**config.mk**
```make
export PLATFORM = asap7
export DESIGN_NAME = cache_fill_arbiter
export DESIGN_NICKNAME = d
export VERILOG_FILES = /design/src/rtl/cache_fill_arbiter_pkg.sv /design/src/rtl/cache_fill_arbiter_fill_word_counter.sv /design/src/rtl/cache_fill_arbiter.sv
export SDC_FILE = /design/constraint.sdc
export NUM_CORES = 1
export LEC_CHECK = 0
export BUFFER_PORTS_ARGS = -buffer_cell BUFx3_ASAP7_75t_R
export CAP_MARGIN = 20
export CORE_MARGIN = 0.5
export CORE_UTILIZATION = 41
export CORNER = WC
export CTS_CLUSTER_SIZE = 30
export DETAILED_ROUTE_END_ITERATION = 10
export GPL_ROUTABILITY_DRIVEN = 0
export PLACE_DENSITY = 0.78
export SYNTH_ARGS = -nofsm -noshare
export SYNTH_HDL_FRONTEND = slang
export SYNTH_SLANG_ARGS = --single-unit
export TNS_END_PERCENT = 1
```
**constraint.sdc**
```tcl
# times in ps, capacitances in fF
create_clock -name clk -period 338 [get_ports clk]
set_input_delay 33.8 -clock clk [delete_from_list [all_inputs] [get_ports clk]]
set_output_delay 33.8 -clock clk [all_outputs]
set_load 2 [all_outputs]
```
**src/rtl/cache_fill_arbiter_pkg.sv**
```systemverilog
// Shared CPU definitions for the cache refill path: block geometry, FSM encoding
// and the cache-select tag carried through a fill transaction.
package cache_fill_arbiter_pkg;

    localparam int          BLOCK_WORDS = 8;
    localparam logic [15:0] BLOCK_MASK  = 16'hFFF0;

    typedef enum logic [1:0] {
        IDLE = 2'd0,
        FILL = 2'd1,
        DONE = 2'd2
    } fillState_e;

    typedef enum logic [1:0] {
        SEL_NONE = 2'd0,
        SEL_I    = 2'd1,
        SEL_D    = 2'd2
    } cacheSel_e;

    // Byte address of word idx inside the block at base; wraps modulo 2^16.
    function automatic logic [15:0] wordAddr(input logic [15:0] base, input logic [2:0] idx);
        return base + {12'd0, idx, 1'b0};
    endfunction

endpackage

```
**src/rtl/cache_fill_arbiter_fill_word_counter.sv**
```systemverilog
// Word index within a block fill: synchronous clear, increment, and a flag
// raised while the count sits on the last word of the block.
module fill_word_counter
    import cache_fill_arbiter_pkg::*;
#(
    parameter int WORDS = BLOCK_WORDS
) (
    input  logic       clk,
    input  logic       rst_n,
    input  logic       clr_i,
    input  logic       inc_i,
    output logic [2:0] count_o,
    output logic       terminal_o
);

    logic [2:0] count_q, count_d;

    always_comb begin
        count_d = count_q;
        if (clr_i) begin
            count_d = '0;
        end else if (inc_i) begin
            count_d = count_q + 3'd1;
        end
    end

    always_ff @(posedge clk or negedge rst_n) begin
        if (!rst_n) begin
            count_q <= '0;
        end else begin
            count_q <= count_d;
        end
    end

    assign count_o    = count_q;
    assign terminal_o = (count_q == 3'(WORDS - 1));

endmodule

```
**src/rtl/cache_fill_arbiter.sv**
```systemverilog
// Refills one 16-byte block at a time into the I- or D-cache from a pipelined
// main memory; D misses take priority, and a block always completes once started.
module cache_fill_arbiter #(
    parameter int BLOCK_WORDS = cache_fill_arbiter_pkg::BLOCK_WORDS
) (
    input  logic        clk,
    input  logic        rst_n,
    input  logic        i_miss,
    input  logic [15:0] i_miss_addr,
    input  logic        d_miss,
    input  logic [15:0] d_miss_addr,
    output logic [15:0] mem_addr,
    output logic        mem_en,
    input  logic [15:0] mem_data_in,
    input  logic        mem_data_valid,
    output logic [15:0] fill_data,
    output logic [15:0] fill_addr,
    output logic        i_fill_we,
    output logic        d_fill_we,
    output logic        i_tag_we,
    output logic        d_tag_we,
    output logic        i_fill_done,
    output logic        d_fill_done,
    output logic        busy
);

    import cache_fill_arbiter_pkg::*;

    fillState_e  state_q, state_d;
    cacheSel_e   sel_q, sel_d;
    logic [15:0] base_q, base_d;
    logic        issueDone_q, issueDone_d;

    logic       issueClr, issueInc, issueLast;
    logic       rxClr, rxInc, rxLast;
    logic [2:0] issueCnt, rxCnt;

    fill_word_counter #(.WORDS(BLOCK_WORDS)) u_issue_cnt (
        .clk       (clk),
        .rst_n     (rst_n),
        .clr_i     (issueClr),
        .inc_i     (issueInc),
        .count_o   (issueCnt),
        .terminal_o(issueLast)
    );

    fill_word_counter #(.WORDS(BLOCK_WORDS)) u_rx_cnt (
        .clk       (clk),
        .rst_n     (rst_n),
        .clr_i     (rxClr),
        .inc_i     (rxInc),
        .count_o   (rxCnt),
        .terminal_o(rxLast)
    );

    // Returned words are only meaningful in FILL; anything arriving elsewhere is dropped.
    always_comb begin
        state_d     = state_q;
        sel_d       = sel_q;
        base_d      = base_q;
        issueDone_d = issueDone_q;
        issueClr    = 1'b0;
        issueInc    = 1'b0;
        rxClr       = 1'b0;
        rxInc       = 1'b0;
        mem_en      = 1'b0;
        mem_addr    = '0;
        fill_data   = '0;
        fill_addr   = '0;
        i_fill_we   = 1'b0;
        d_fill_we   = 1'b0;
        i_tag_we    = 1'b0;
        d_tag_we    = 1'b0;
        i_fill_done = 1'b0;
        d_fill_done = 1'b0;
        busy        = (state_q != IDLE);

        unique case (state_q)
            IDLE: begin
                if (d_miss || i_miss) begin
                    base_d      = (d_miss ? d_miss_addr : i_miss_addr) & BLOCK_MASK;
                    sel_d       = d_miss ? SEL_D : SEL_I;
                    issueDone_d = 1'b0;
                    issueClr    = 1'b1;
                    rxClr       = 1'b1;
                    state_d     = FILL;
                end
            end
            FILL: begin
                if (!issueDone_q) begin
                    mem_en   = 1'b1;
                    mem_addr = wordAddr(base_q, issueCnt);
                    issueInc = 1'b1;
                    if (issueLast) begin
                        issueDone_d = 1'b1;
                    end
                end
                if (mem_data_valid) begin
                    fill_data = mem_data_in;
                    fill_addr = wordAddr(base_q, rxCnt);
                    i_fill_we = (sel_q == SEL_I);
                    d_fill_we = (sel_q == SEL_D);
                    rxInc     = 1'b1;
                    if (rxLast) begin
                        state_d = DONE;
                    end
                end
            end
            DONE: begin
                i_tag_we    = (sel_q == SEL_I);
                d_tag_we    = (sel_q == SEL_D);
                i_fill_done = (sel_q == SEL_I);
                d_fill_done = (sel_q == SEL_D);
                sel_d       = SEL_NONE;
                state_d     = IDLE;
            end
            default: begin
                state_d = IDLE;
                sel_d   = SEL_NONE;
            end
        endcase
    end

    always_ff @(posedge clk or negedge rst_n) begin
        if (!rst_n) begin
            state_q     <= IDLE;
            sel_q       <= SEL_NONE;
            base_q      <= '0;
            issueDone_q <= 1'b0;
        end else begin
            state_q     <= state_d;
            sel_q       <= sel_d;
            base_q      <= base_d;
            issueDone_q <= issueDone_d;
        end
    end

endmodule

```
Word level (Yosys, flattened, before mapping)
Index checks and enable logic that the tools add are counted.

Bitwise operators: 1. Add/subtract/negate cells: 4. Muxes and demuxes: 34. Reductions and logical operators: 10. Equal/unequal tests: 9.

Operators by type and width (count): $mux 16 (7); $add 16x4->16 (2); $mux 1 (15); $mux 3 (4); $mux 2 (5); $pmux 2 s2 (2); $reduce_bool 2->1 (4); $add 3x1->3 const B (2); $eq 3x3->1 const B (2); $ne 2x2->1 const B (3); $reduce_and 2->1 (3); $eq 2x1->1 const B (2); $eq 2x2->1 const B (2); $reduce_and 3->1 (1); $logic_not 2->1 (1); $pmux 1 s2 (1); $logic_or 1x1->1 (1); $not 1->1 (1).

Register bits: 23. Output and inout port bits: 56.

Depth between registers and ports, before layout
Gate-level depths: netlist (run 1).

Word-level depth: 4. Gate-level depth with buffers: 6. Gate-level depth less buffers: 5.

Hierarchy
From an unflattened synthesis (run 1), not the netlist that was laid out.

Cells, all modules: 194. Area, all modules: 23.605 µm².

Modules (own cells, without submodules): cache_fill_arbiter (times used 1, area an instance 18.706 µm², cells an instance 158, sequential area each 6.444 µm²); fill_word_counter (times used 2, area an instance 2.449 µm², cells an instance 18, sequential area each 1.137 µm²).

Least setup slack after synthesis (run 1)
Ideal clock, no wire load.

Path type: register to register. Start: register state_q[1]. End: register u_issue_cnt.count_q[1] (netlist: u_issue_cnt.count_o[1]). Data arrival time: 321.6 ps. Stages on the path, launching flop included: 7. Path slack: -16.8 ps. Required time: 304.7 ps. Buffers on the path: 2. Cell sequence: DFFASRHQNx1 INVx2 OR3x1 BUFx6f OAI21x1 OA211x2 BUFx2.

Word-level cells in the longest chain between the ends: 3. Elaborated cells on any way between the ends: 6.

Ends and longest elaborated chain: start: declaration (line cache_fill_arbiter.sv:29) `fillState_e state_q, state_d;`; start signal: assignment (line cache_fill_arbiter.sv:131) `state_q <= state_d;`; $eq 2x1->1 / $logic_not 2->1 (equally long branches) (line cache_fill_arbiter.sv:78) `unique case (state_q)`; $mux 1 (line cache_fill_arbiter.sv:78); $reduce_bool 2->1 (no line) / $mux 3 (equally long branches); end signal: assignment (line cache_fill_arbiter_fill_word_counter.sv:31) `count_q <= count_d;`; end: declaration (line cache_fill_arbiter_fill_word_counter.sv:16) `logic [2:0] count_q, count_d;`.

Parallel ways exist; a longest one is shown, timed or not. A chain may end at the register's enable or synchronous reset.

Final worst setup path (run 1)
Start: register state_q[0]. End: output fill_addr[5].

Word-level cells in the longest chain between the ends: 2.

Ends and longest elaborated chain: $eq 2x1->1 (line cache_fill_arbiter.sv:78); $mux 16 (line cache_fill_arbiter.sv:78); end: declaration (line cache_fill_arbiter.sv:17) `output logic [15:0] fill_addr,`.

Every way passes these cells.

==> results of run 1 <==
logic make-up after synthesis:
kind of cell | Yosys count | synth area share (%)
flops | 23 | 37.7
xor+xnor | 2 | 1.39
simple gates | 81 | 31.2
other cells | 2 | 0.378
compound gates | 35 | 17.1
buf+inv | 40 | 12.2
metrics by stage:
stage                     area [um2]  power [uW]
after floorplan                 24.2         358
after detailed placement        34.4         476
final                           35.9         518
after CTS                       35.3         519
after global routing            35.9         539
after global placement          34.4         472
worst min-delay path, delay by kind of cell:
kind / cells / cell delay (ps)
AO/OA/AOI/OAI: 2 / 46
buffers and inverters: 2 / 30
where the power goes:
part / switching, uW / internal [uW]
logic: 152 / 185
registers: 34.9 / 110
clock network: 18.4 / 16.9
total: 205 / 312
path summary, 6_finish.rpt:
| check | cells after the start | endpoint |
|---|---|---|
| setup / recovery | 5 | fill_addr[5] |
| hold / removal | 4 | base_q[5] |
| setup reg to reg | 4 | base_q[13] |
| hold reg to reg | 1 | issueDone_q |
| max in group asynchronous | 3 | u_issue_cnt.count_o[0] |
| min in group asynchronous | 3 | base_q[6] |
flip-flops by register name, summed over array words and instances (netlist names):
name,flops
sel_q,2
base_q,12
u_rx_cnt.count_o,3
issueDone_q,1
state_q,2
u_issue_cnt.count_o,3
cells in the final DEF (no fill, tap or decap):
| master | n |
|---|---|
| OR4x2 | 1 |
| DFFASRHQNx1 | 23 |
| AO21x1 | 3 |
| AND4x2 | 2 |
| OA211x2 | 14 |
| AOI21x1 | 14 |
| AND2x2 | 18 |
| OR5x2 | 1 |
| BUFx3 | 104 |
| AND3x1 | 6 |
| OAI21x1 | 3 |
| AO21x2 | 1 |
| BUFx2 | 23 |
| TIEHIx1 | 23 |
| XNOR2x2 | 2 |
| OR3x1 | 3 |
| AND2x4 | 1 |
| INVx2 | 3 |
| NAND2x1 | 15 |
| OR4x1 | 1 |
| NOR2x1 | 30 |
| OR2x2 | 2 |
| TIELOx1 | 2 |
| AND3x2 | 1 |
| BUFx6f | 6 |
| INVx1 | 19 |
| BUFx10 | 1 |
metal layers:
layer	up-vias	track usage, %
M6	0	0
M5	0	4.74
M3	139	17.1
M7	-	0
M2	1016	17.6
M4	73	2.39
M1	829	-
layout make-up:
| class | count | area, um2 |
|---|---|---|
| Timing Repair Buffer | 130 | 11.4 |
| Tie cell | 25 | 1.09 |
| Multi-Input combinational cell | 118 | 11.6 |
| Sequential cell | 23 | 8.72 |
| Clock buffer | 4 | 0.423 |
| Inverter | 22 | 1.01 |
| Fill cell | 312 | 18.5 |
| Tap cell | 54 | 1.57 |
synth_stat cells (2+ instances only):
| cell | instances | area share, % |
|---|---|---|
| AND2x2 | 19 | 7.2 |
| BUFx2 | 8 | 2.5 |
| OR2x2 | 2 | 0.76 |
| NAND2x1 | 15 | 5.7 |
| AND3x1 | 7 | 2.6 |
| OA211x2 | 14 | 7.1 |
| OR3x1 | 3 | 1.1 |
| DFFASRHQNx1 | 23 | 38 |
| XNOR2x2 | 2 | 1.4 |
| BUFx6f | 4 | 2.5 |
| OAI21x1 | 3 | 1.5 |
| NOR2x1 | 30 | 11 |
| BUFx3 | 3 | 1.1 |
| AND4x2 | 2 | 1.0 |
| INVx2 | 2 | 0.50 |
| AOI21x1 | 14 | 7.1 |
| AO21x1 | 4 | 1.5 |
| INVx1 | 20 | 3.8 |
what timing repair did:
action,CTS,global route
hold buffers,4,3
setup buffers,2,3
setup endpoints to repair,69,72
pin swaps,4,2
resized for setup,5,2
hold endpoints to repair,25,3
==> qor.yml, run 1 <==
outcome: "finished, violations left"
failed_checks: "negative setup slack"
routed_wl_um: 474
final-setup-viol-count: 69
synthesis.area_um2: 23.2
htree_levels: 1
post-route-util_pct: 66.0
critPathMaxStageDelay_ps: 121
reg2reg_slack_ps: -30
tritoncts.num_buffers: 3
hp-class: "input port to register"
fin_nets: 376
finClkSkew_ps: 8.40
routed_via_density: 5.47
worstPathCellList: "BUFx3, OR3x1, BUFx6f, NOR2x1, BUFx3"
drc_errors: 0
dp_hpwl_um: 405
firstDrtPassIters: 3
synthCells: 183
tightestPinTransition_ps: 150
ios: 109
final_max_slew_viol_count: 0
wl_m4_um: 36
die_w_um: 8.51
start_util_pct: 42.6
crit_type: "register to primary output"
grt_pass1_wl_um: 788
grt_usage_pct: 8.57
antenna_cells: 0
postSynth.asyncResetShare_pct: 100
die_area_um2: 72.5
area_growth_pct: 54.8
fmax_mhz: 2390
dp.cells: 360
ys_seq_area_share_pct: 37.7
drive_gt1_share_pct: 55.9
drtIter0Drc: 43
worstSetupStartpoint: "state_q[0]"
endpoint_kind: "primary output"
hold_viol_final: 0
fin_crit_sh_pct: 124
portBuffers: 98
dr_total_vias: 2057
post-place-ws_ps: -6.00
final_antenna_net_count: 0
m3WireLength_um: 225
fin_ws_ps: -79.9
hp-start: "i_miss_addr[5]"
holdWs_ps: 3.29
ys_seq_elements: 23
grt_setup_unrepaired: "true"
clock-sinks: 23
p_leak_uw: 0.445
ys_warn_count: 1
grt_pass1_vias: 1991
cpLargestDelayFamily: "flip-flops"
num_rows: 27
overflow: 0
critPathSlowestCell: "DFFASRHQNx1"
drv_cap: 0
grt_start_max_net_pins: 25
synthDistinctLibCells: 26
fin_crit_ps: 418
wl_per_cell_um: 1.26
cts-root-buf: "BUFx2"
clk_pin_slew_ps: 61
cp-start-kind: "register"
slew_headroom_pct: 53.1
post_layout_nonfiller_instances: 376
crit_arrival_ps: 384
core_um2: 54.3
worstPathBufferInverterCount: 3
cts_max_path_buffers: 2
wl_m2_um: 158
reg2reg_from: "state_q[1]"
synth_ff_type: "DFFASRHQNx1"
cp_max_fo: 8
path_common_cell: "BUFx3"
p_per_area_mw_per_mm2: 14400
peakVddDrop_v: 0.00359
die_h_um: 8.51
top_layer: "M5"
fin_setup_tns_ps: -3958
cts_tree: "built"
syn_area_per_cell_um2: 0.127
required_ps: 304
clk_latency_ps: 72
Note: power is estimated with default switching activity, not from simulation.
==> inputs of run 2 (changes only) <==
--- a/config.mk
+++ b/config.mk
@@ -14,6 +14,7 @@
 export DETAILED_ROUTE_END_ITERATION = 10
 export GPL_ROUTABILITY_DRIVEN = 0
 export PLACE_DENSITY = 0.78
+export RECOVER_POWER = 25
 export SYNTH_ARGS = -nofsm -noshare
 export SYNTH_HDL_FRONTEND = slang
 export SYNTH_SLANG_ARGS = --single-unit
==> run 2 against run 1 <==
  * The flow still finishes with violations (negative setup slack)
  * Register-to-register slack hardly changed
  * First-iteration DRC count stayed put
  * Flip-flop and latch count stayed put
  * Combinational power hardly changed
  * Die area stayed put
  * Clock power hardly changed
  * Highest routed layer unchanged
==> qor.yml, run 2 (synthesis gave the netlist of run 1 again) <==
outcome: "finished, violations left"
failed_checks: "negative setup slack"
top_register: "base_q"
hp-start: "i_miss_addr[5]"
final_antenna_net_count: 0
switchingPower_uw: 205
final-setup-viol-count: 69
worstSetupStartpoint: "state_q[0]"
num_rows: 27
fin_crit_sh_pct: 124
post_layout_nonfiller_instances: 376
dp_hpwl_um: 405
drc_errors: 0
path_common_cell: "BUFx3"
crit_type: "register to primary output"
endpoint_kind: "primary output"
p_leak_uw: 0.445
core_um2: 54.3
tritoncts.num_buffers: 3
cts-root-buf: "BUFx2"
layout_commonest_cell: "BUFx3"
htree_levels: 1
dr_total_vias: 2057
rr_endpoint: "base_q[13]"
critPathMaxStageDelay_ps: 121
pwr-share-comb_pct: 65.2
totalPowerFinal_uw: 518
firstDrtPassIters: 3
routed_wl_um: 474
intPower_uw: 312
p_seq_share_pct: 28.0
drtIter0Drc: 43
cp-start-kind: "register"
die_h_um: 8.51
die_area_um2: 72.5
overflow: 0
endpoint: "fill_addr[5]"
portBuffers: 98
holdWs_ps: 3.29
p_per_area_mw_per_mm2: 14400
drv_cap: 0
start_util_pct: 42.6
switching_share_pct: 39.6
grt_start_max_net_pins: 25
area_growth_pct: 54.8
worstPathCellList: "BUFx3, OR3x1, BUFx6f, NOR2x1, BUFx3"
hp-class: "input port to register"
peakVddDrop_v: 0.00359
antenna_cells: 0
wl_per_cell_um: 1.26
ios: 109
routed_via_density: 5.47
cp_max_fo: 8
clock-sinks: 23
fin_ws_ps: -79.9
critPathSlowestCell: "DFFASRHQNx1"
die_w_um: 8.51
fin_crit_ps: 418
clkPwrFrac_pct: 6.8
crit_arrival_ps: 384
tightestPinTransition_ps: 150
grt_pass1_wl_um: 788
required_ps: 304
reg2reg_from: "state_q[1]"
final_cell_mix: "103 x BUFx3, 30 x NOR2x1, 24 x BUFx2"
drive_gt1_share_pct: 55.9
final.fill_count: 313
final_max_slew_viol_count: 0
grt_pass1_vias: 1991
dp.cells: 360
finClkSkew_ps: 8.40
fin_nets: 376
clk_pin_slew_ps: 61
fin_setup_tns_ps: -3958
grt_usage_pct: 8.57
clk_latency_ps: 72
hold_viol_final: 0
grt_setup_unrepaired: "true"
reg2reg_depth: 4
cts_max_path_buffers: 2
reg2reg_slack_ps: -30
cts_tree: "built"
fmax_mhz: 2390
largest_register_ffs: 12
slew_headroom_pct: 53.1
run 2: cell types whose count changed in the layout (fill, tap and decap cells not counted):
| cell | change |
|---|---|
| BUFx3 | -1 |
| BUFx2 | +1 |
run 2: worst min path at each step:
stage	to	cells past startpoint	slack [ps]
2_1_floorplan	base_q[10]	0	6
3_3_place_gp	base_q[8]	1	52
3_5_place_dp	base_q[8]	1	52
4_1_cts	base_q[7]	4	2
5_1_grt	base_q[9]	4	0.5
6_report	base_q[5]	4	3
run 2: area by class of cell:
type | count | area [um2] | share of cell area [%]
Tap cell | 54 | 1.57 | 4.39
Multi-Input combinational cell | 118 | 11.6 | 32.4
Tie cell | 25 | 1.09 | 3.05
Clock buffer | 4 | 0.423 | 1.18
Sequential cell | 23 | 8.72 | 24.3
Inverter | 22 | 1.01 | 2.81
Timing Repair Buffer | 130 | 11.4 | 31.9
run 2: worst max-delay path: cells and delay by family (launching register included):
family / cells / cell delay, ps
buffers and inverters: 3 / 115
flip-flops: 1 / 121
AND/OR/NAND/NOR: 2 / 77
run 2: power by group through the flow:
stage | clock (uW) | sequential [uW] | combinational [uW]
CTS | 36.1 | 145 | 338
global route | 37.4 | 148 | 354
finish | 35.3 | 145 | 337
floorplan | 0 | 147 | 211
global placement | 0 | 147 | 325
detailed placement | 0 | 148 | 328
run 2: what timing repair did:
| item | 4_1_cts | 5_1_grt |
|---|---|---|
| setup buffers | 2 | 3 |
| hold endpoints to repair | 25 | 3 |
| pin swaps | 4 | 2 |
| endpoints found under the setup margin | 69 | 72 |
| hold buffers | 4 | 3 |
| gates resized for setup | 5 | 2 |
run 2: routing by layer:
layer  wire (um)  GRT usage, %
M2           158          17.6
M3           225          17.1
M4            36          2.39
M5            53          4.74
M6             0             0
M7             0             0
run 2: through the flow:
stage | cell area (um2) | utilization [%] | setup WS (ps)
global placement | 34.4 | 63.3 | -3.18
floorplan | 24.2 | - | -13.6
detailed placement | 34.4 | 63.3 | -6.00
CTS | 35.3 | 65.1 | -85.3
global route | 35.8 | 66.0 | -94.8
finish | 35.8 | 66.0 | -79.9
==> inputs of run 3 (changes only) <==
--- a/config.mk
+++ b/config.mk
@@ -5,6 +5,7 @@
 export SDC_FILE = /design/constraint.sdc
 export NUM_CORES = 1
 export LEC_CHECK = 0
+export ABC_AREA = 1
 export BUFFER_PORTS_ARGS = -buffer_cell BUFx3_ASAP7_75t_R
 export CAP_MARGIN = 20
 export CORE_MARGIN = 0.5
==> run 3 against run 2 <==
  * The run still ends with negative setup slack unresolved
  * Count of clock-buffer cells in the layout shrank 1
  * Via count increased by 3.8%
  * Power is 2.8% lower
  * First-iteration DRC count down 30%
  * Area after synthesis grew 3.0%
  * Flip-flop and latch count unchanged
  * Hold slack better by 2.2 ps
  * Synthesized cell count is 4.9% higher
  * Combinational power barely moved
  * Register-to-register slack improved by 15 ps
  * Critical endpoint is now fill_addr[6]
  * Largest power group unchanged
==> qor.yml, run 3 <==
grt_setup_unrepaired: "true"
holdWs_ps: 5.46
postSynth.asyncResetShare_pct: 100
netlist.area_leader.share_pct: 36.6
grt_pass1_vias: 2119
outcome: "finished, violations left"
grt_pass1_wl_um: 856
firstDrtPassIters: 2
ys_seq_elements: 23
final_antenna_net_count: 0
p_leak_uw: 0.452
ios: 109
cts-root-buf: "BUFx2"
synth_area_leaders: "DFFASRHQNx1 37%, NOR2x1 12%, NAND2x1 7.0%"
drv_cap: 0
clk_latency_ps: 74
drtIter0Drc: 30
peakVddDrop_v: 0.00357
ys_warn_count: 1
grt_start_max_net_pins: 24
die_w_um: 8.63
fmax_mhz: 2410
wl_m4_um: 32
dr_total_vias: 2135
area_growth_pct: 55.5
crit_type: "register to primary output"
hp-start: "i_miss_addr[8]"
tightestPinTransition_ps: 156
dp_hpwl_um: 400
top_register: "base_q"
wl_m2_um: 172
synth_top_area_cell: "DFFASRHQNx1"
finClkSkew_ps: 7.83
rr_endpoint: "issueDone_q"
crit_arrival_ps: 382
synth_ff_type: "DFFASRHQNx1"
routed_wl_um: 517
final.fill_count: 323
wl_per_cell_um: 1.34
endpoint_kind: "primary output"
fin_nets: 385
slew_headroom_pct: 51.3
required_ps: 304
clock-sinks: 23
ys_seq_area_share_pct: 36.6
reg2reg_depth: 7
grt_usage_pct: 8.64
post-place-ws_ps: -4.25
tritoncts.num_buffers: 3
fin_crit_ps: 415
htree_levels: 1
die_area_um2: 74.4
reg2reg_slack_ps: -15
clk_pin_slew_ps: 67
drive_gt1_share_pct: 50.5
hp-class: "input port to register"
synth.most_common_cell: "NOR2x1"
fin_crit_sh_pct: 123
cp-start-kind: "register"
cts_tree: "built"
synthDistinctLibCells: 22
portBuffers: 98
fin_ws_ps: -77.4
reg2reg_from: "state_q[1]"
num_rows: 28
largest_register_ffs: 12
final-setup-viol-count: 73
whs_endpoint: "base_q[8]"
cp_max_fo: 5
hold_viol_final: 0
failed_checks: "negative setup slack"
drc_errors: 0
whs_path_depth: 3
core_um2: 57.2
cts_max_path_buffers: 2
synthesis.area_um2: 23.8
routed_via_density: 5.52
final_max_slew_viol_count: 0
top_layer: "M5"
p_per_area_mw_per_mm2: 13600
antenna_cells: 0
layout_commonest_cell: "BUFx3"
start_util_pct: 41.7
overflow: 0
die_h_um: 8.63
synthCells: 192
final_cell_mix: "100 x BUFx3, 34 x NOR2x1, 23 x DFFASRHQNx1, 23 x TIEHIx1, 20 x BUFx2"
synthTopCellsByCount: "34 x NOR2x1, 23 x DFFASRHQNx1, 19 x NAND2x1, 18 x AND3x1"
m3WireLength_um: 267
syn_area_per_cell_um2: 0.124
## run 3: logic make-up after synthesis
| logic type | share of synthesized area, % |
|---|---|
| other | 0.367 |
| AND/OR/NAND/NOR | 36.9 |
| flip-flops | 36.6 |
| AO/OA/AOI/OAI | 17.6 |
| buffers and inverters | 8.56 |
## run 3: per-stage QoR
step           area (um2)  utilization, %  setup TNS (ps)  cells  power [uW]
2_1_floorplan        24.8               -            -122    215         343
3_3_place_gp         35.4            61.9           -6.69    370         457
3_5_place_dp         35.4            61.9           -33.7    370         460
4_1_cts              37.0            64.7           -3566    386         505
5_1_grt              37.1            64.8           -4551    387         521
6_report             37.1            64.8           -3781    387         503
## run 3: worst max-delay path by stage
stage	from	endpoint	cells past startpoint
6_report	state_q[1]	fill_addr[6]	7
3_5_place_dp	state_q[1]	fill_data[2]	5
4_1_cts	state_q[1]	fill_addr[6]	7
3_3_place_gp	state_q[1]	mem_addr[1]	5
2_1_floorplan	state_q[1]	fill_addr[10]	5
5_1_grt	state_q[0]	fill_data[11]	5
## run 3: what timing repair did
item	in CTS	in global routing
hold buffers	4	0
hold endpoints to repair	25	0
setup buffers	6	1
pin swaps	2	1
gates cloned	2	0
gates resized for setup	11	0
endpoints found under the setup margin	54	73
## run 3: final cells by class
| type | count | area, um2 | share of cell area [%] |
|---|---|---|---|
| Clock buffer | 3 | 0.219 | 0.590 |
| Sequential cell | 23 | 8.72 | 23.5 |
| Multi-Input combinational cell | 137 | 13.2 | 35.6 |
| Inverter | 15 | 0.714 | 1.93 |
| Tap cell | 56 | 1.63 | 4.41 |
| Timing Repair Buffer | 127 | 11.4 | 30.8 |
| Clock inverter | 1 | 0.0875 | 0.236 |
| Tie cell | 25 | 1.09 | 2.95 |
## run 3: per-layer routing
metal / GRT usage (%) / up-vias
M1: - / 862
M2: 17.8 / 1043
M3: 18.3 / 145
M4: 1.47 / 85
M5: 4.51 / 0
M6: 0 / 0
M7: 0 / -
## run 3: power by group
| part | switching, uW | internal (uW) | total [uW] | leakage [uW] |
|---|---|---|---|---|
| Combinational | 159 | 174 | 334 | 0.391 |
| Sequential | 34.1 | 106 | 141 | 0.0574 |
| Clock | 20.6 | 8.52 | 29.1 | 0.00424 |
## run 3: critical path: stages (launching register included)
cell and delay [ps]:
DFFASRHQNx1 105, BUFx3 41, INVx4 14, NOR2x2 19, NAND2x2 34, BUFx6f 41
NOR2x1 18, BUFx3 36
